The PDK used here is ASAP7 with modified .lib files: the timing, capacitance and power values were changed, while the .lef, .gds and wire RC files are unchanged. All results below are for the modified .lib, and differ from what the original PDK gives.

<file path="src/rtl/seek_ce_pkg.sv">
// Shared widths for the normalisation stage and its downstream f-computation consumer.
// Downstream reads the zero flag as e[ZFLAG_BIT] and the shift count as e[E_WIDTH-2:0].
package seek_ce_pkg;
    localparam int DATAWIDTH = 16;
    localparam int E_WIDTH   = 14;
    localparam int ZFLAG_BIT = E_WIDTH - 1;
endpackage

</file>
<file path="src/rtl/seek_ce.sv">
// Serial normaliser: shifts the operand left one bit per cycle until its MSB is set,
// then reports the mantissa c and {zero_flag, shift_count} on e with a one-cycle out_en.
module seek_ce
    import seek_ce_pkg::*;
#(
    parameter int DW = DATAWIDTH,
    parameter int EW = E_WIDTH
) (
    input  logic          clk,
    input  logic          reset,
    input  logic [DW-1:0] x,
    input  logic          start,
    input  logic          flush,
    output logic [DW-1:0] c,
    output logic [EW-1:0] e,
    output logic          out_en,
    output logic          busy
);

    typedef enum logic {
        IDLE  = 1'b0,
        SHIFT = 1'b1
    } state_t;

    state_t        state;
    state_t        state_next;
    logic [DW-1:0] sreg;
    logic [DW-1:0] sreg_next;
    logic [EW-2:0] cnt;
    logic [EW-2:0] cnt_next;
    logic [DW-1:0] c_next;
    logic [EW-1:0] e_next;
    logic          out_en_next;

    always_ff @(posedge clk or negedge reset) begin
        if (!reset) begin
            state  <= IDLE;
            sreg   <= '0;
            cnt    <= '0;
            c      <= '0;
            e      <= '0;
            out_en <= 1'b0;
        end else begin
            state  <= state_next;
            sreg   <= sreg_next;
            cnt    <= cnt_next;
            c      <= c_next;
            e      <= e_next;
            out_en <= out_en_next;
        end
    end

    // flush outranks both the completion test and a new start.
    always_comb begin
        state_next  = state;
        sreg_next   = sreg;
        cnt_next    = cnt;
        c_next      = c;
        e_next      = e;
        out_en_next = 1'b0;
        case (state)
            IDLE: begin
                if (start && !flush) begin
                    if (x != '0) begin
                        sreg_next  = x;
                        cnt_next   = '0;
                        state_next = SHIFT;
                    end else begin
                        c_next      = '0;
                        e_next      = {1'b1, {(EW-1){1'b0}}};
                        out_en_next = 1'b1;
                    end
                end
            end
            SHIFT: begin
                if (flush) begin
                    state_next = IDLE;
                end else if (sreg[DW-1]) begin
                    c_next      = sreg;
                    e_next      = {1'b0, cnt};
                    out_en_next = 1'b1;
                    state_next  = IDLE;
                end else begin
                    sreg_next = sreg << 1;
                    cnt_next  = cnt + {{(EW-2){1'b0}}, 1'b1};
                end
            end
            default: state_next = IDLE;
        endcase
    end

    assign busy = (state == SHIFT);

endmodule

</file>
<file path="config.mk">
export PLATFORM = asap7
export DESIGN_NAME = seek_ce
export DESIGN_NICKNAME = d
export VERILOG_FILES = /design/src/rtl/seek_ce_pkg.sv /design/src/rtl/seek_ce.sv
export SDC_FILE = /design/constraint.sdc
export NUM_CORES = 1
export LEC_CHECK = 0
export ABC_CLOCK_PERIOD_IN_PS = 470
export BUFFER_PORTS_ARGS = -buffer_cell BUFx2_ASAP7_75t_R
export CORE_AREA = 2.5 2.5 11.8 12
export CORNER = WC
export DETAILED_ROUTE_END_ITERATION = 7
export DIE_AREA = 0 0 14.3 14.5
export GPL_TIMING_DRIVEN = 0
export PLACE_DENSITY_LB_ADDON = 0.2
export SLEW_MARGIN = 20
export SYNTH_ARGS = -nofsm -noshare
export SYNTH_HDL_FRONTEND = slang
export SYNTH_SLANG_ARGS = --single-unit
export WC_NLDM_LIB_FILES = /design/modified/asap7sc7p5t_AO_RVT_SS_nldm_211120.lib /design/modified/asap7sc7p5t_INVBUF_RVT_SS_nldm_220122.lib /design/modified/asap7sc7p5t_OA_RVT_SS_nldm_211120.lib /design/modified/asap7sc7p5t_SIMPLE_RVT_SS_nldm_211120.lib /design/modified/asap7sc7p5t_SEQ_RVT_SS_nldm_220123.lib
</file>
<file path="constraint.sdc">
# times in ps, capacitances in fF
create_clock -name clk -period 470 [get_ports clk]
set_clock_uncertainty 5 [all_clocks]
set_input_delay 70.5 -clock clk [delete_from_list [all_inputs] [get_ports clk]]
set_output_delay 70.5 -clock clk [all_outputs]
set_load 5 [all_outputs]
</file>
<file path="asap7_excerpts/config.mk">
# Excerpt of asap7/config.mk
# The design's config.mk overrides what is set with ?=.
export DONT_USE_CELLS          = *x1p*_ASAP7* *xp*_ASAP7*
export DONT_USE_CELLS          += SDF* ICG*
export IO_PLACER_H             ?= M4
export IO_PLACER_V             ?= M5
export PLACE_DENSITY ?= 0.60
export MIN_ROUTING_LAYER       ?= M2
export MIN_CLK_ROUTING_LAYER   ?= M4
export MAX_ROUTING_LAYER       ?= M7
</file>
<file path="asap7_excerpts/tech.lef">
# Excerpt of asap7/lef/asap7_tech_1x_201209.lef
LAYER M2
  TYPE ROUTING ;
  DIRECTION HORIZONTAL ;
  WIDTH 0.018 ;
  PITCH 0.045 0.036 ;
END M2
LAYER M3
  TYPE ROUTING ;
  DIRECTION VERTICAL ;
  PITCH 0.036 ;
  WIDTH 0.018 ;
END M3
LAYER M4
  TYPE ROUTING ;
  DIRECTION HORIZONTAL ;
  PITCH 0.048 ;
  WIDTH 0.024 ;
END M4
LAYER M5
  TYPE ROUTING ;
  DIRECTION VERTICAL ;
  PITCH 0.048 ;
  WIDTH 0.024 ;
END M5
LAYER M6
  TYPE ROUTING ;
  DIRECTION HORIZONTAL ;
  PITCH 0.064 ;
  WIDTH 0.032 ;
END M6
LAYER M7
  TYPE ROUTING ;
  DIRECTION VERTICAL ;
  PITCH 0.064 ;
  WIDTH 0.032 ;
  TYPE ROUTING ;
  DIRECTION VERTICAL ;
END M7
# Excerpt of asap7/lef/asap7sc7p5t_28_R_1x_220121a.lef
SITE asap7sc7p5t
  CLASS CORE ;
  SIZE 0.054 BY 0.270 ;
END asap7sc7p5t
</file>
<file path="asap7_excerpts/setRC.tcl">
# Excerpt of asap7/setRC.tcl
# Resistance in kohm and capacitance in fF, per um of wire. Final timing uses extracted values instead.
set_layer_rc -layer M2 -resistance 4.62311E-02 -capacitance 1.84542E-01
set_layer_rc -layer M3 -resistance 3.63251E-02 -capacitance 1.53955E-01
set_layer_rc -layer M4 -resistance 2.03083E-02 -capacitance 1.89434E-01
set_layer_rc -layer M5 -resistance 1.93005E-02 -capacitance 1.71593E-01
set_layer_rc -layer M6 -resistance 1.18619E-02 -capacitance 1.76146E-01
set_layer_rc -layer M7 -resistance 1.25311E-02 -capacitance 1.47030E-01
set_wire_rc -signal -resistance 3.23151E-02 -capacitance 1.73323E-01
set_wire_rc -clock -resistance 5.13971E-02 -capacitance 1.44549E-01
</file>
<file path="asap7_excerpts/modified/cells.lib">
/* Modified .lib (not the original ASAP7 values) */
/* Excerpt of the modified library that the flow read. It holds, for a selection of cell families,
   the type with the most total area after synthesis of the first run. Some cells of the worst setup
   path after layout of the first run are included. Delay tables are given for some arcs of that
   path, cut to the rows and columns near its slews and loads. Of an arc's conditions, only those
   that set its delay on the path are kept. The other tables are samples, cut to their first index
   points. Units and nominal conditions, the same in each file, are given once. Everything else is
   left out. */
/* /design/modified/asap7sc7p5t_AO_RVT_SS_nldm_211120.lib (modified) */
library (asap7sc7p5t_AO_RVT_SS_nldm_211120) {
  delay_model : table_lookup;
  capacitive_load_unit (1,ff);
  leakage_power_unit : "1pW";
  time_unit : "1ps";
  voltage_unit : "1V";
  input_threshold_pct_fall : 50;
  input_threshold_pct_rise : 50;
  nom_voltage : 0.63;
  output_threshold_pct_fall : 50;
  output_threshold_pct_rise : 50;
  slew_lower_threshold_pct_fall : 10;
  slew_lower_threshold_pct_rise : 10;
  slew_upper_threshold_pct_fall : 90;
  slew_upper_threshold_pct_rise : 90;
  lu_table_template (delay_template_7x7_x1) {
    variable_1 : input_net_transition;
    variable_2 : total_output_net_capacitance;
  }
  cell (AO21x1_ASAP7_75t_R) {
    area : 0.08748;
    leakage_power () {
      value : 1388.15;
    }
    pin (Y) {
      direction : output;
      function : "(A1 * A2) + (B)";
    }
    pin (A1) {
      direction : input;
      capacitance : 0.421895;
      rise_capacitance : 0.421895;
      fall_capacitance : 0.415789;
    }
    pin (A2) {
      direction : input;
      capacitance : 0.433167;
      rise_capacitance : 0.432971;
      fall_capacitance : 0.433167;
    }
    pin (B) {
      direction : input;
      capacitance : 0.433896;
      rise_capacitance : 0.43078;
      fall_capacitance : 0.433896;
    }
  }
  cell (AO221x1_ASAP7_75t_R) {
    area : 0.1458;
    pin (Y) {
      direction : output;
      function : "(A1 * A2) + (B1 * B2) + (C)";
      timing () {
        related_pin : "C";
        timing_sense : positive_unate;
        timing_type : combinational;
        when : "(A1 * !A2 * !B1 * !B2)";
        cell_rise (delay_template_7x7_x1) {
          index_1 ("10, 20");
          index_2 ("0.72, 1.44, 2.88");
          values ( \
            "17.0356, 20.259, 26.3479", \
            "19.3648, 22.6021, 28.6288" \
          );
        }
      }
    }
    pin (A1) {
      direction : input;
      capacitance : 0.358467;
      rise_capacitance : 0.356142;
      fall_capacitance : 0.358467;
    }
    pin (A2) {
      direction : input;
      capacitance : 0.331828;
      rise_capacitance : 0.331082;
      fall_capacitance : 0.331828;
    }
    pin (B1) {
      direction : input;
      capacitance : 0.396598;
      rise_capacitance : 0.396507;
      fall_capacitance : 0.396598;
    }
    pin (B2) {
      direction : input;
      capacitance : 0.36987;
      rise_capacitance : 0.36987;
      fall_capacitance : 0.366515;
    }
    pin (C) {
      direction : input;
      capacitance : 0.367274;
      rise_capacitance : 0.363838;
      fall_capacitance : 0.367274;
    }
  }
}
/* /design/modified/asap7sc7p5t_INVBUF_RVT_SS_nldm_220122.lib (modified) */
library (asap7sc7p5t_INVBUF_RVT_SS_nldm_211120) {
  lu_table_template (delay_template_7x7_x1) {
    variable_1 : input_net_transition;
    variable_2 : total_output_net_capacitance;
  }
  cell (BUFx2_ASAP7_75t_R) {
    area : 0.0729;
    leakage_power () {
      value : 2187.64;
    }
    pin (Y) {
      direction : output;
      function : "A";
    }
    pin (A) {
      direction : input;
      capacitance : 0.4052;
      rise_capacitance : 0.4052;
      fall_capacitance : 0.4051;
    }
  }
  cell (BUFx6f_ASAP7_75t_R) {
    area : 0.1458;
    pin (Y) {
      direction : output;
      function : "A";
      timing () {
        related_pin : "A";
        timing_sense : positive_unate;
        timing_type : combinational;
        cell_rise (delay_template_7x7_x1) {
          index_1 ("5, 10, 20, 40");
          index_2 ("2.88, 5.76, 11.52");
          values ( \
            "13.5521, 16.0521, 20.4876", \
            "14.8074, 17.3499, 21.7484", \
            "17.2196, 19.6987, 24.0967", \
            "21.5683, 24.0317, 28.493" \
          );
        }
      }
    }
    pin (A) {
      direction : input;
      capacitance : 0.895392;
      rise_capacitance : 0.895392;
      fall_capacitance : 0.894416;
    }
  }
  cell (INVx1_ASAP7_75t_R) {
    area : 0.04374;
    leakage_power () {
      value : 813.232;
    }
    pin (Y) {
      direction : output;
      function : "!A";
      timing () {
        related_pin : "A";
        timing_sense : negative_unate;
        timing_type : combinational;
        cell_rise (delay_template_7x7_x1) {
          index_1 ("5, 10, 20");
          index_2 ("0.72, 1.44, 2.88");
          values ( \
            "9.73731, 14.3308, 23.4011", \
            "11.4714, 16.0966, 25.1773", \
            "14.9058, 19.6282, 28.7293" \
          );
        }
      }
    }
    pin (A) {
      direction : input;
      capacitance : 0.584554;
      rise_capacitance : 0.584554;
      fall_capacitance : 0.583893;
    }
  }
}
/* /design/modified/asap7sc7p5t_OA_RVT_SS_nldm_211120.lib (modified) */
library (asap7sc7p5t_OA_RVT_SS_nldm_211120) {
  lu_table_template (delay_template_7x7_x1) {
    variable_1 : input_net_transition;
    variable_2 : total_output_net_capacitance;
  }
  power_lut_template (power_template_7x7_x1) {
    variable_1 : input_transition_time;
    variable_2 : total_output_net_capacitance;
  }
  cell (OA21x2_ASAP7_75t_R) {
    area : 0.10206;
    leakage_power () {
      value : 1871.76;
    }
    pin (Y) {
      direction : output;
      function : "(A1 * B) + (A2 * B)";
      timing () {
        related_pin : "A1";
        timing_sense : positive_unate;
        timing_type : combinational;
        cell_rise (delay_template_7x7_x1) {
          index_1 ("5, 10, 20");
          index_2 ("1.44, 2.88, 5.76");
          values ( \
            "20.8361, 24.8397, 31.8274", \
            "21.8926, 25.9016, 32.8916", \
            "24.2747, 28.2646, 35.2599" \
          );
        }
      }
      internal_power () {
        related_pin : "B";
        when : "(!A1 * A2)";
        rise_power (power_template_7x7_x1) {
          index_1 ("5, 10");
          index_2 ("1.44, 2.88");
          values ( \
            "0.1115, 0.116398", \
            "0.10994, 0.114665" \
          );
        }
      }
    }
    pin (A1) {
      direction : input;
      capacitance : 0.436054;
      rise_capacitance : 0.432081;
      fall_capacitance : 0.436054;
    }
    pin (A2) {
      direction : input;
      capacitance : 0.461485;
      rise_capacitance : 0.461485;
      fall_capacitance : 0.460823;
    }
    pin (B) {
      direction : input;
      capacitance : 0.451867;
      rise_capacitance : 0.451867;
      fall_capacitance : 0.446715;
    }
  }
}
/* /design/modified/asap7sc7p5t_SIMPLE_RVT_SS_nldm_211120.lib (modified) */
library (asap7sc7p5t_SIMPLE_RVT_SS_nldm_211120) {
  lu_table_template (delay_template_7x7_x1) {
    variable_1 : input_net_transition;
    variable_2 : total_output_net_capacitance;
  }
  power_lut_template (power_template_7x7_x1) {
    variable_1 : input_transition_time;
    variable_2 : total_output_net_capacitance;
  }
  cell (AND5x1_ASAP7_75t_R) {
    area : 0.11664;
    leakage_power () {
      value : 868.728;
    }
    pin (Y) {
      direction : output;
      function : "(A * B * C * D * E)";
      timing () {
        related_pin : "A";
        timing_sense : positive_unate;
        timing_type : combinational;
        cell_rise (delay_template_7x7_x1) {
          index_1 ("5, 10");
          index_2 ("5.76, 11.52, 23.04");
          values ( \
            "68.2566, 98.8589, 158.749", \
            "69.0705, 99.6867, 159.543" \
          );
        }
      }
    }
    pin (A) {
      direction : input;
      capacitance : 0.533937;
      rise_capacitance : 0.531997;
      fall_capacitance : 0.533937;
    }
    pin (B) {
      direction : input;
      capacitance : 0.480725;
      rise_capacitance : 0.480725;
      fall_capacitance : 0.470226;
    }
    pin (C) {
      direction : input;
      capacitance : 0.479256;
      rise_capacitance : 0.479256;
      fall_capacitance : 0.466883;
    }
    pin (D) {
      direction : input;
      capacitance : 0.478936;
      rise_capacitance : 0.478936;
      fall_capacitance : 0.467251;
    }
    pin (E) {
      direction : input;
      capacitance : 0.521138;
      rise_capacitance : 0.521138;
      fall_capacitance : 0.506907;
    }
  }
  cell (NAND2x1_ASAP7_75t_R) {
    area : 0.08748;
    leakage_power () {
      value : 1336.07;
    }
    pin (Y) {
      direction : output;
      function : "(!A) + (!B)";
      timing () {
        related_pin : "A";
        timing_sense : negative_unate;
        timing_type : combinational;
        cell_rise (delay_template_7x7_x1) {
          index_1 ("5, 10");
          index_2 ("0.72, 1.44");
          values ( \
            "9.96349, 13.1228", \
            "11.0579, 14.2443" \
          );
        }
      }
    }
    pin (A) {
      direction : input;
      capacitance : 0.989642;
      rise_capacitance : 0.989642;
      fall_capacitance : 0.954889;
    }
    pin (B) {
      direction : input;
      capacitance : 0.989155;
      rise_capacitance : 0.989057;
      fall_capacitance : 0.989155;
    }
  }
  cell (NOR2x1_ASAP7_75t_R) {
    area : 0.08748;
    leakage_power () {
      value : 1000.87;
    }
    pin (Y) {
      direction : output;
      function : "(!A * !B)";
      timing () {
        related_pin : "B";
        timing_sense : negative_unate;
        timing_type : combinational;
        cell_rise (delay_template_7x7_x1) {
          index_1 ("20, 40");
          index_2 ("0.72, 1.44");
          values ( \
            "16.6789, 21.4596", \
            "20.6981, 27.1305" \
          );
        }
      }
      internal_power () {
        related_pin : "B";
        rise_power (power_template_7x7_x1) {
          index_1 ("5, 10");
          index_2 ("0.72, 1.44, 2.88");
          values ( \
            "0.0949034, 0.0962846, 0.097043", \
            "0.0923589, 0.0940156, 0.0954016" \
          );
        }
      }
    }
    pin (A) {
      direction : input;
      capacitance : 0.883793;
      rise_capacitance : 0.858306;
      fall_capacitance : 0.883793;
    }
    pin (B) {
      direction : input;
      capacitance : 0.898315;
      rise_capacitance : 0.898315;
      fall_capacitance : 0.896695;
    }
  }
  cell (OR3x1_ASAP7_75t_R) {
    area : 0.08748;
    leakage_power () {
      value : 1177.71;
    }
    pin (Y) {
      direction : output;
      function : "(A) + (B) + (C)";
    }
    pin (A) {
      direction : input;
      capacitance : 0.488769;
      rise_capacitance : 0.488769;
      fall_capacitance : 0.488111;
    }
    pin (B) {
      direction : input;
      capacitance : 0.454704;
      rise_capacitance : 0.448835;
      fall_capacitance : 0.454704;
    }
    pin (C) {
      direction : input;
      capacitance : 0.455167;
      rise_capacitance : 0.447216;
      fall_capacitance : 0.455167;
    }
  }
  cell (OR5x1_ASAP7_75t_R) {
    area : 0.11664;
    pin (Y) {
      direction : output;
      function : "(A) + (B) + (C) + (D) + (E)";
      timing () {
        related_pin : "E";
        timing_sense : positive_unate;
        timing_type : combinational;
        cell_fall (delay_template_7x7_x1) {
          index_1 ("20, 40, 80");
          index_2 ("0.72, 1.44, 2.88, 5.76");
          values ( \
            "63.3935, 69.4834, 79.095, 94.6361", \
            "66.0452, 72.1319, 81.7689, 97.2909", \
            "70.4965, 76.5602, 86.1574, 101.709" \
          );
        }
      }
    }
    pin (A) {
      direction : input;
      capacitance : 0.429922;
      rise_capacitance : 0.429922;
      fall_capacitance : 0.428069;
    }
    pin (B) {
      direction : input;
      capacitance : 0.386918;
      rise_capacitance : 0.381368;
      fall_capacitance : 0.386918;
    }
    pin (C) {
      direction : input;
      capacitance : 0.385543;
      rise_capacitance : 0.378318;
      fall_capacitance : 0.385543;
    }
    pin (D) {
      direction : input;
      capacitance : 0.386682;
      rise_capacitance : 0.378172;
      fall_capacitance : 0.386682;
    }
    pin (E) {
      direction : input;
      capacitance : 0.419786;
      rise_capacitance : 0.410396;
      fall_capacitance : 0.419786;
    }
  }
  cell (TIEHIx1_ASAP7_75t_R) {
    area : 0.04374;
    leakage_power () {
      value : 0.970527;
    }
    pin (H) {
      direction : output;
      function : "1";
    }
  }
}
/* /design/modified/asap7sc7p5t_SEQ_RVT_SS_nldm_220123.lib (modified) */
library (asap7sc7p5t_SEQ_RVT_SS_nldm_220123) {
  lu_table_template (delay_template_7x7) {
    variable_1 : input_net_transition;
    variable_2 : total_output_net_capacitance;
  }
  power_lut_template (passive_power_template_7x1) {
    variable_1 : input_transition_time;
  }
  cell (DFFASRHQNx1_ASAP7_75t_R) {
    area : 0.37908;
    leakage_power () {
      value : 3884.26;
    }
    pin (QN) {
      direction : output;
      function : "IQN";
      timing () {
        related_pin : "CLK";
        timing_sense : non_unate;
        timing_type : rising_edge;
        cell_fall (delay_template_7x7) {
          index_1 ("20, 40, 80");
          index_2 ("1.44, 2.88, 5.76");
          values ( \
            "81.8975, 94.1124, 111.781", \
            "87.8352, 100.058, 117.715", \
            "97.34, 109.564, 127.239" \
          );
        }
      }
    }
    pin (CLK) {
      direction : input;
      capacitance : 0.377564;
      rise_capacitance : 0.377564;
      fall_capacitance : 0.377055;
      internal_power () {
        when : "(!D * !RESETN * !SETN * !QN)";
        rise_power (passive_power_template_7x1) {
          index_1 ("5, 10, 20");
          values ( \
            "0.127361, 0.126418, 0.124924" \
          );
        }
      }
    }
    pin (D) {
      direction : input;
      capacitance : 0.459196;
      rise_capacitance : 0.459196;
      fall_capacitance : 0.453873;
    }
    pin (RESETN) {
      direction : input;
      capacitance : 0.612502;
      rise_capacitance : 0.612502;
      fall_capacitance : 0.609927;
    }
    pin (SETN) {
      direction : input;
      capacitance : 0.892977;
      rise_capacitance : 0.892977;
      fall_capacitance : 0.892533;
    }
    ff (IQN,IQNN) {
      clear : "!SETN";
      clocked_on : "CLK";
      next_state : "!D";
      preset : "!RESETN";
    }
  }
}
</file>
The following results are with the modified .lib, not the original.
# == Word-level counts from Yosys, hierarchy flattened ==
# Cells that the tools add are included.
# word_totals
register_bits,61
input_bits,20
output_inout_bits,32
wordCells,51
# op_classes
n_addsub,1
n_eq_ne,6
mux,30
bitwise_logic,1
n_reduce_logical,6
# ops
operator,n
16-bit two-way mux,8
16-bit case mux with 2 select lines,2
14-bit two-way mux,4
13-bit two-way mux,4
14-bit case mux with 2 select lines,1
13-bit case mux with 2 select lines,1
16-bit nonzero test,1
13-bit by 1-bit adder with 13-bit output (second input constant),1
2-bit != test (second input constant),5
1-bit two-way mux,8
4-bit AND reduction,2
1-bit case mux with 2 select lines,2
3-bit AND reduction,1
2-bit by 1-bit != test with 1-bit output (second input constant),1
1-bit logical AND,1
1-bit logical NOT,1
1-bit inverter,1

# == Longest topological paths before layout ==
# Gate-level depths: netlist of the first run.
# logic_depth
ltp_word,4
ltp_mapped,9
mapped_depth_nobuf,6

# == Worst setup path before layout of the first run ==
# Ideal clock, no wire load.
# synth_path
path_type,flip-flop to flip-flop
start,reg cnt[2]
end,reg cnt[12]
arrival_ps,351.0
t_required_ps,437.9
path_slack_ps,86.9
stages_incl_launch_ff,7
n_path_buf,1
synth_period_minus_slack_ps,383.1
path_cell_list,DFFASRHQNx1 -> OR5x1 -> OR4x1 -> OR5x1 -> NOR2x1 -> AO221x1 -> BUFx6f
# synth_between
elab_chain_len,4
# synth_rtl
item,line,rtl
start: declaration,seek_ce.sv:29,logic [EW-2:0] cnt;
start signal: assignment,seek_ce.sv:46,cnt <= cnt_next;
13-bit by 1-bit adder with 13-bit output,seek_ce.sv:85,"cnt_next = cnt + {{(EW-2){1'b0}}, 1'b1};"
13-bit two-way mux,seek_ce.sv:78,end else if (sreg[DW-1]) begin
13-bit two-way mux,seek_ce.sv:76,if (flush) begin
13-bit case mux with 2 select lines,seek_ce.sv:61,case (state)
# Every way passes these cells. The select of a mux whose other input is x is not followed.
# A chain may end at the register's enable or synchronous reset.

# == Worst setup path after layout of the first run ==
# layout_path
start,reg cnt[4]
end,reg cnt[12]
# The elaborated chain is that of the path after synthesis.

# == The excerpt's cells in the synthesized netlist of the first run ==
# synth_cell_usage
cell,n,total_area_um2
DFFASRHQNx1,61,23.124
OA21x2,43,4.389
NOR2x1,32,2.799
OR3x1,32,2.799
BUFx2,32,2.333
INVx1,52,2.274
AO21x1,18,1.575
NAND2x1,16,1.400
AO221x1,6,0.875
AND5x1,7,0.816
OR5x1,5,0.583
BUFx6f,2,0.292
TIEHIx1,1,0.044
types not in the excerpt (15),46,5.045
all cells,353,48.347

# == Cell delays on the worst setup path of the routed design of the first run ==
# Extracted parasitics: loads include the wires, and delays are computed at the effective capacitance, not at the whole load.
# layout_launch
path_type,flip-flop to flip-flop
launch_clk_at_ps,55.3
# layout_path_arcs
cell,pins,edge_in_out,input_wire_delay_ps,in_slew_ps,fanout,output_load_fF,cell_delay_ps,out_arrival_ps
DFFASRHQNx1,CLK->QN,rise->fall,0.0,31.3,5,3.50,101.0,156.3
OR5x1,E->Y,fall->fall,0.5,58.1,5,3.64,87.8,244.6
OR4x1,C->Y,fall->fall,0.3,50.0,5,3.24,70.6,315.5
OR5x1,E->Y,fall->fall,0.4,42.5,1,1.00,68.7,384.5
NOR2x1,B->Y,fall->rise,0.1,25.0,1,0.41,15.5,400.0
AO221x1,C->Y,rise->rise,0.0,19.2,1,0.91,20.0,420.1
BUFx6f,A->Y,rise->rise,0.0,15.4,1,0.49,14.0,434.2
# layout_capture
arrival_ps,434.2
t_required_ps,495.7
path_slack_ps,61.5

The following results are with the modified .lib, not the original.
==> impl_metrics.tcl, run 1 <==
set metrics [dict create \
    status "completed" \
    crit_type "flip-flop to flip-flop" \
    critical_path_required_ps 496 \
    num_rows 34 \
    clk_pin_slew_worst_paths_ps 31 \
    fin_cells 551 \
    placed_area_sq_um 56.67 \
    firstDrtPassIters 4 \
    finalCritPeriodShare 0.8692 \
    ir_drop_mv 1.769 \
    drc 0 \
    fin_crit_ps 408.5 \
    finalInstanceArea_sq_um 58.58 \
    yosys_warnings 1 \
    power_mw 0.3303 \
    die_h_um 14.50 \
    worstRegToRegCells 6 \
    p_leak_nw 537.6 \
    cts_buffers 9 \
    syn-cell-area_sq_um 48.35 \
    cts_root_buffer "BUFx2" \
    holdCritPathClass "input pin to async pin" \
    nFillCells 489 \
    slew_headroom 0.7280 \
    via_per_inst 6.675 \
    wirelength_um 1098 \
    drt-m2-wl_um 378 \
    drive_gt1_frac 0.3354 \
    core_area_sq_um 84.77 \
    grt_pass1_vias 3383 \
    clock_sinks 61 \
    top_layer_used "M5" \
    grt_pass1_wl_um 1727 \
    hold_violations 0 \
    async_flop_share 1.000 \
    synth_cells 353 \
    htree_levels 3 \
    avgSynthCellArea_sq_um 0.1370 \
    r2r_slack_ps 61 \
    final_core_util 0.6911 \
    grt_setup_unrepaired "no" \
    ys_seq_area_frac 0.4783 \
    cp_max_fo 5 \
    place_ws_ps 71.03 \
    die_area_sq_um 207.4 \
    dp.final_hpwl_um 814.9 \
    cp-start-kind "flip-flop" \
    wl_m4_um 150 \
    clock_latency_ps 55 \
    grt_usage 0.06375 \
    p_per_area_nw_per_um2 5638 \
    grt.overflow.total 0 \
    gp_congestion 0.5740 \
    fmax_mhz 2448 \
    initial_core_util 0.5703 \
    cts_tree "done" \
    mostFrequentLayoutCell "BUFx2" \
    numPortBuffers 51 \
    final_cell_mix "BUFx2 (95), DFFASRHQNx1 (61), TIEHIx1 (61)" \
    wl_m3_um 519 \
    reg2reg_from "cnt[4]$_DFFE_PN0P_" \
    ys_seq_elements 61 \
    r2r-end "cnt[12]$_DFFE_PN0P_" \
    clockBufferDepth 2 \
    setup_viol_count_final 0 \
    cts_setup_buffers 0 \
    arrival_ps 434 \
    nNetsFinal 498 \
    synth_cell_types 28 \
    worst_pin_slew_ps 87.04 \
    syn_to_final_growth_pct 21.17 \
    num_io_pins 52 \
    grt_max_degree 62 \
    ant_nets 0 \
    vias 3678 \
    fin_tns_setup_ps 0 \
    end_kind "flip-flop" \
    drv_cap 0 \
    dp.cells 532 \
    synth_ff_type "DFFASRHQNx1" \
    drv_slew 0 \
    setup_slack_ps 61.46 \
    n_antenna_cell 0 \
    drtIter0Drc 98 \
    routedWlPerCell_um 1.993 \
    holdWs_ps 14.64 \
    die_width_um 14.30 \
]
## kinds of logic after synthesis
| kind of cell | count (synthesis) | synth area share |
|---|---|---|
| DFF | 61 | 0.4783 |
| and+or+nand+nor | 116 | 0.2274 |
| AOI/OAI and AO/OA | 84 | 0.1843 |
| other | 1 | 0.0009047 |
| buffers and inverters | 91 | 0.1092 |
## worst max-delay path, stage by stage, from the launching register on
cell and delay [ps]:
DFFASRHQNx1 101, OR5x1 88, OR4x1 71, OR5x1 69, NOR2x1 15, AO221x1 20
BUFx6f 14
## sequential cells by signal (all words and copies together) (netlist names)
| register | count |
|---|---|
| busy | 1 |
| c | 16 |
| e | 14 |
| out_en | 1 |
| sreg | 16 |
| cnt | 13 |
## power breakdown
| part | leakage [nW] | switching (mW) | internal [mW] |
|---|---|---|---|
| Clock | 18.7 | 0.0397 | 0.0167 |
| Combinational | 379 | 0.105 | 0.0571 |
| Sequential | 140 | 0.0167 | 0.0940 |
## Yosys cell counts (3+ instances only)
library cell / number / area [sq um]
BUFx2: 32 / 2.333
OR3x1: 32 / 2.799
AND5x1: 7 / 0.8165
AO221x1: 6 / 0.8748
OA211x2: 3 / 0.3499
INVx1: 52 / 2.274
OR5x1: 5 / 0.5832
OA21x2: 43 / 4.389
NOR2x1: 32 / 2.799
DFFASRHQNx1: 61 / 23.12
OR4x1: 13 / 1.327
AO21x1: 18 / 1.575
NAND2x1: 16 / 1.400
OAI21x1: 9 / 1.050
BUFx3: 3 / 0.2624
## area by class of cell
| class | instances | area [sq um] | share of cell area |
|---|---|---|---|
| Clock inverter | 4 | 0.2770 | 0.004729 |
| Timing Repair Buffer | 54 | 4.432 | 0.07566 |
| Sequential cell | 61 | 23.12 | 0.3947 |
| Tap cell | 68 | 1.983 | 0.03385 |
| Inverter | 54 | 2.391 | 0.04082 |
| Multi-Input combinational cell | 200 | 19.90 | 0.3397 |
| Clock buffer | 12 | 0.9185 | 0.01568 |
| Buffer | 37 | 2.887 | 0.04928 |
| Tie cell | 61 | 2.668 | 0.04555 |
## what timing repair did
item,in CTS,in global routing
hold buffers,0,1
hold endpoints to repair,0,7
gates resized for setup,0,0
## routing by layer
metal	vias to the layer above	track usage
M7	-	0
M6	0	0
M5	0	0.02530
M4	43	0.03049
M3	274	0.1250
M2	1989	0.1310
M1	1372	-
## how the worst max path moves through the flow
| stage | from | endpoint | slack (ps) | depth (start not counted) |
|---|---|---|---|---|
| finish | cnt[4]$_DFFE_PN0P_ | cnt[12]$_DFFE_PN0P_ | 61 | 6 |
| floorplan | cnt[2]$_DFFE_PN0P_ | cnt[12]$_DFFE_PN0P_ | 87 | 6 |
| CTS | cnt[2]$_DFFE_PN0P_ | cnt[12]$_DFFE_PN0P_ | 63 | 6 |
| global placement | x[3] | c[6]$_DFFE_PN0P_ | 73 | 8 |
| detailed placement | cnt[2]$_DFFE_PN0P_ | cnt[12]$_DFFE_PN0P_ | 71 | 6 |
| global route | cnt[4]$_DFFE_PN0P_ | cnt[12]$_DFFE_PN0P_ | 56 | 6 |
Note: power is estimated with default switching activity, not from simulation.
==> run 2: changes to the inputs <==
--- a/config.mk
+++ b/config.mk
@@ -5,12 +5,13 @@
 export SDC_FILE = /design/constraint.sdc
 export NUM_CORES = 1
 export LEC_CHECK = 0
+export ABC_AREA = 1
 export ABC_CLOCK_PERIOD_IN_PS = 470
 export BUFFER_PORTS_ARGS = -buffer_cell BUFx2_ASAP7_75t_R
-export CORE_AREA = 2.5 2.5 11.8 12
+export CORE_AREA = 2.5 2.5 12.4 12.6
 export CORNER = WC
 export DETAILED_ROUTE_END_ITERATION = 7
-export DIE_AREA = 0 0 14.3 14.5
+export DIE_AREA = 0 0 14.9 15.1
 export GPL_TIMING_DRIVEN = 0
 export PLACE_DENSITY_LB_ADDON = 0.2
 export SLEW_MARGIN = 20
The following results are with the modified .lib, not the original.
==> impl_metrics.tcl, run 2 <==
set metrics [dict create \
    ys_seq_area_frac 0.4137 \
    critical_path_required_ps 395 \
    use_m3 0.1133 \
    syn-cell-area_sq_um 55.90 \
    gp_congestion 0.5321 \
    synth_ff_type "DFFASRHQNx1" \
    die_h_um 15.10 \
    cts_root_buffer "BUFx2" \
    status "completed" \
    drv_slew 0 \
    crit_type "flip-flop to output pin" \
    die_width_um 14.90 \
    grt.overflow.total 0 \
    m2_usage 0.1413 \
    final_core_util 0.7001 \
    num_io_pins 52 \
    syn_to_final_growth_pct 19.64 \
    hold_violations 0 \
    async_flop_share 1.000 \
    grt_usage 0.06026 \
    final_cell_mix "INVx1 (107), OAI21x1 (87), BUFx2 (73)" \
    cts_buffers 9 \
    p_leak_nw 675.9 \
    yosys_warnings 1 \
    yosysMostFrequentCell "INVx1" \
    core_area_sq_um 95.53 \
    wl_m4_um 121 \
    ant_nets 0 \
    cp-start-kind "flip-flop" \
    fmax_mhz 3012 \
    place_ws_ps 169.2 \
    synth_cells 435 \
    nNetsFinal 580 \
    ir_drop_mv 2.240 \
    clock_latency_ps 56 \
    htree_levels 3 \
    mostFrequentLayoutCell "INVx1" \
    fin_cells 636 \
    cp_max_fo 10 \
    num_rows 36 \
    dp.cells 618 \
    arrival_ps 256 \
    drt-m2-wl_um 448 \
    grt_max_degree 62 \
    fin_tns_setup_ps 0 \
    setup_slack_ps 138.0 \
    via_per_inst 6.159 \
    synth_common_cells "INVx1 (107), OAI21x1 (87), DFFASRHQNx1 (61)" \
    wl_m3_um 505 \
    end_kind "output pin" \
    avgSynthCellArea_sq_um 0.1285 \
    clock_sinks 61 \
    dp.final_hpwl_um 888.6 \
    synth_top_cell_area_share 0.4137 \
    top_regs "c: 16 flops, sreg: 16 flops, e: 14 flops" \
    routedWlPerCell_um 1.761 \
    numPortBuffers 51 \
    n_antenna_cell 0 \
    drive_gt1_frac 0.2181 \
    die_area_sq_um 225.0 \
    clockBufferDepth 2 \
    cts_tree "done" \
    slew_headroom 0.7642 \
    worst_pin_slew_ps 75.44 \
    synth_top_cell_by_area "DFFASRHQNx1" \
    fin_crit_ps 332.0 \
    finalCritPeriodShare 0.7063 \
    wirelength_um 1120 \
    cts_setup_buffers 0 \
    drv_cap 0 \
    initial_core_util 0.5852 \
    grt_busiest_layer "M2" \
    grt_use_m4 0.01942 \
    p_per_area_nw_per_um2 4172 \
    setup_viol_count_final 0 \
    firstDrtPassIters 3 \
    grt_pass1_wl_um 1766 \
    drc 0 \
    nFillCells 528 \
    grt_setup_unrepaired "no" \
    synth_cell_types 23 \
    ys_seq_elements 61 \
    vias 3917 \
    holdCritPathClass "input pin to async pin" \
    grt_pass1_vias 3562 \
    drtIter0Drc 49 \
    clk_pin_slew_worst_paths_ps 33 \
    ys_top_cells_by_area "DFFASRHQNx1 (41%), OAI21x1 (18%), INVx1 (8.4%), NAND2x1 (6.9%), AND4x1 (5.3%)" \
]
-- run 2: cell types whose count changed after synthesis, sizes merged, moves of 5 or more --
| cell | before | now |
|---|---|---|
| NAND2 | 16 | 44 |
| OR3 | 32 | 2 |
| AOI21 | 1 | 7 |
| OR5 | 5 | 0 |
| AO221 | 8 | 0 |
| BUF | 37 | 27 |
| INV | 54 | 111 |
| AND4 | 2 | 29 |
| OR4 | 15 | 0 |
| NOR2 | 32 | 25 |
| OA21 | 43 | 15 |
| OAI21 | 9 | 87 |
| AND5 | 7 | 0 |
-- run 2: report_power, final --
| part | internal (mW) | leakage (nW) | switching [mW] |
|---|---|---|---|
| combinational | 0.0337 | 517 | 0.0812 |
| sequential | 0.0717 | 121 | 0.0149 |
| clock | 0.0353 | 37.7 | 0.0415 |
-- run 2: final cells by class --
class / count / area (sq um) / area share
Clock inverter: 4 / 0.2916 / 0.004360
Buffer: 27 / 3.120 / 0.04665
Inverter: 111 / 5.045 / 0.07543
Multi-Input combinational cell: 235 / 24.57 / 0.3673
Timing Repair Buffer: 54 / 4.432 / 0.06627
Clock buffer: 11 / 1.531 / 0.02289
Tie cell: 61 / 2.668 / 0.03990
Tap cell: 72 / 2.100 / 0.03139
Sequential cell: 61 / 23.12 / 0.3458
-- run 2: logic make-up after synthesis --
family / share of synthesized area
DFF: 0.4137
and+or+nand+nor: 0.1899
other: 0.0007825
AOI/OAI and AO/OA: 0.2496
buffers and inverters: 0.1461
-- run 2: what timing repair did --
item / 4_1_cts / 5_1_grt
endpoints found under the hold margin: 0 / 7
hold buffers: 0 / 1
gates resized for setup: 0 / 0
endpoints found under the setup margin: 0 / 0
-- run 2: worst paths after layout --
| kind | cells past startpoint | end | from | slack (ps) |
|---|---|---|---|---|
| worst max-delay path | 4 | busy | busy$_DFF_PN0_ | 138 |
| worst min-delay path | 2 | out_en$_DFF_PN0_ | reset | 13 |
| worst max register to register | 6 | cnt[5]$_DFFE_PN0P_ | cnt[0]$_DFFE_PN0P_ | 164 |
| worst min register to register | 1 | e[1]$_DFFE_PN0P_ | e[1]$_DFFE_PN0P_ | 58 |
| max in group asynchronous | 3 | e[1]$_DFFE_PN0P_ | reset | 390 |
| min in group clk | 3 | sreg[0]$_DFFE_PN0P_ | x[0] | 21 |
-- run 2: worst max-delay path: stages (launching register included) --
cell and delay [ps]:
DFFASRHQNx1 88, BUFx12f 26, INVx6 15, BUFx2 34, BUFx2 33
-- run 2: per-layer routing --
layer  vias to the layer above  part of all wire
M1                        1548                 -
M2                        2110              0.40
M3                         220              0.45
M4                          39              0.11
M5                           0             0.039
M6                           0                 0
M7                           -                 0
-- run 2: metrics by stage --
step	power [mW]	hold slack, ps	area [sq um]
floorplan	0.1740	41.21	58.52
global placement	0.2010	59.00	64.34
detailed placement	0.2035	59.80	64.34
CTS	0.2802	20.11	66.16
global route	0.2934	8.704	66.88
finish	0.2790	13.11	66.88
==> run 3: changes to the inputs <==
--- a/config.mk
+++ b/config.mk
@@ -5,13 +5,13 @@
 export SDC_FILE = /design/constraint.sdc
 export NUM_CORES = 1
 export LEC_CHECK = 0
-export ABC_AREA = 1
-export ABC_CLOCK_PERIOD_IN_PS = 470
+export ABC_AREA = 0
+export ABC_CLOCK_PERIOD_IN_PS = 310
 export BUFFER_PORTS_ARGS = -buffer_cell BUFx2_ASAP7_75t_R
-export CORE_AREA = 2.5 2.5 12.4 12.6
+export CORE_AREA = 2.5 2.5 11.8 12
 export CORNER = WC
 export DETAILED_ROUTE_END_ITERATION = 7
-export DIE_AREA = 0 0 14.9 15.1
+export DIE_AREA = 0 0 14.3 14.5
 export GPL_TIMING_DRIVEN = 0
 export PLACE_DENSITY_LB_ADDON = 0.2
 export SLEW_MARGIN = 20
==> constraint.sdc (replaced) <==
# times in ps, capacitances in fF
create_clock -name clk -period 310 [get_ports clk]
set_clock_uncertainty 5 [all_clocks]
set_input_delay 46.5 -clock clk [delete_from_list [all_inputs] [get_ports clk]]
set_output_delay 46.5 -clock clk [all_outputs]
set_load 5 [all_outputs]
The following results are with the modified .lib, not the original.
==> impl_metrics.tcl, run 3 (synthesis gave the netlist of run 1 again) <==
set metrics [dict create \
    initial_core_util 0.5703 \
    drtIter0Drc 89 \
    worst_pin_slew_ps 82.04 \
    syn_to_final_growth_pct 27.99 \
    cp_max_fo 5 \
    clockBufferDepth 2 \
    firstDrtPassIters 4 \
    setup_viol_count_final 31 \
    cts_root_buffer "BUFx2" \
    die_width_um 14.30 \
    routedWlPerCell_um 1.988 \
    grt.overflow.total 0 \
    wl_m3_um 549 \
    dp.final_hpwl_um 806 \
    fmax_mhz 2825 \
    drive_gt1_frac 0.3609 \
    critical_path_required_ps 339 \
    violations "negative setup slack" \
    numPortBuffers 51 \
    gp_congestion 0.5780 \
    n_antenna_cell 0 \
    hold_violations 0 \
    status "finished with violations" \
    cts_tree "done" \
    wl_m4_um 140 \
    clock_sinks 61 \
    die_area_sq_um 207.4 \
    finalInstanceArea_sq_um 61.88 \
    via_per_inst 6.709 \
    top_regs "c: 16 flops, sreg: 16 flops, e: 14 flops" \
    die_h_um 14.50 \
    grt_max_degree 62 \
    vias 3784 \
    num_rows 34 \
    grt_usage 0.06415 \
    wirelength_um 1121 \
    cp-start-kind "flip-flop" \
    crit_type "flip-flop to flip-flop" \
    end_kind "flip-flop" \
    ant_nets 0 \
    arrival_ps 383 \
    fin_tns_setup_ps -394.3 \
    final_cell_mix "BUFx2 (77), DFFASRHQNx1 (61), TIEHIx1 (61)" \
    holdCritPathClass "input pin to async pin" \
    htree_levels 3 \
    p_per_area_nw_per_um2 9076 \
    mostFrequentLayoutCell "BUFx2" \
    core_area_sq_um 84.77 \
    drv_cap 0 \
    nNetsFinal 511 \
    drv_slew 0 \
    clk_pin_slew_worst_paths_ps 34 \
    slew_headroom 0.7436 \
    grt_setup_unrepaired "yes" \
    grt_pass1_vias 3424 \
    p_leak_nw 638.9 \
    cts_buffers 9 \
    fin_crit_ps 354.0 \
    clock_latency_ps 57 \
    grt_pass1_wl_um 1734 \
    drc 0 \
    finalCritPeriodShare 1.142 \
    setup_slack_ps -44.04 \
    drt-m2-wl_um 380 \
    ir_drop_mv 2.958 \
    placed_area_sq_um 56.86 \
    holdWs_ps 4.511 \
    num_io_pins 52 \
]
[run 3: final timing paths]
kind	from	end	slack (ps)	cells past startpoint
worst max-delay path	cnt[0]$_DFFE_PN0P_	cnt[12]$_DFFE_PN0P_	-44	6
max in group asynchronous	reset	e[13]$_DFFE_PN0P_	267	3
worst min-delay path	reset	e[9]$_DFFE_PN0P_	5	3
min in group clk	flush	e[1]$_DFFE_PN0P_	12	3
worst min register to register	c[14]$_DFFE_PN0P_	c[14]$_DFFE_PN0P_	59	1
worst max register to register	cnt[0]$_DFFE_PN0P_	cnt[12]$_DFFE_PN0P_	-44	6
[run 3: layout make-up]
type,count,area [sq um]
Clock buffer,13,2.085
Tap cell,68,1.983
Multi-Input combinational cell,200,20.02
Tie cell,61,2.668
Fill cell,445,22.89
Inverter,54,2.420
Clock inverter,3,0.1895
Timing Repair Buffer,71,5.978
Buffer,33,3.412
Sequential cell,61,23.12
[run 3: critical path, cell delays in order, from the launching register on]
cell	delay, ps
DFFASRHQNx1	79
BUFx3	22
OR5x1	63
OR4x1	66
OR5x1	62
NOR2x1	16
AO221x1	19
[run 3: timing repair]
action / in CTS / in global routing
setup buffers: 11 / 5
pin swaps: 12 / 9
setup endpoints to repair: 55 / 55
resized for setup: 18 / 11
endpoints found under the hold margin: 0 / 7
cloned: 0 / 0
hold buffers: 0 / 2
[run 3: metrics by stage]
step | worst slack (ps) | util | instances | power, mW
floorplan | -66.36 | - | 413 | 0.3578
global placement | -80.57 | 0.6708 | 532 | 0.4139
detailed placement | -84.79 | 0.6708 | 532 | 0.4174
CTS | -48.01 | 0.7102 | 555 | 0.5579
global route | -50.30 | 0.7300 | 564 | 0.5864
finish | -44.04 | 0.7300 | 564 | 0.5616
[run 3: metal layers]
layer,vias up,GRT usage,share of wire
M7,-,0,0
M6,0,0,0
M5,0,0.02433,0.045
M4,39,0.02899,0.12
M3,283,0.1299,0.49
M2,2064,0.1296,0.34
M1,1398,-,-
[run 3: report_power, final]
group	leakage (nW)	internal (mW)	switching [mW]
Combinational	449	0.0945	0.164
Sequential	140	0.142	0.0242
Clock	49.3	0.0724	0.0636
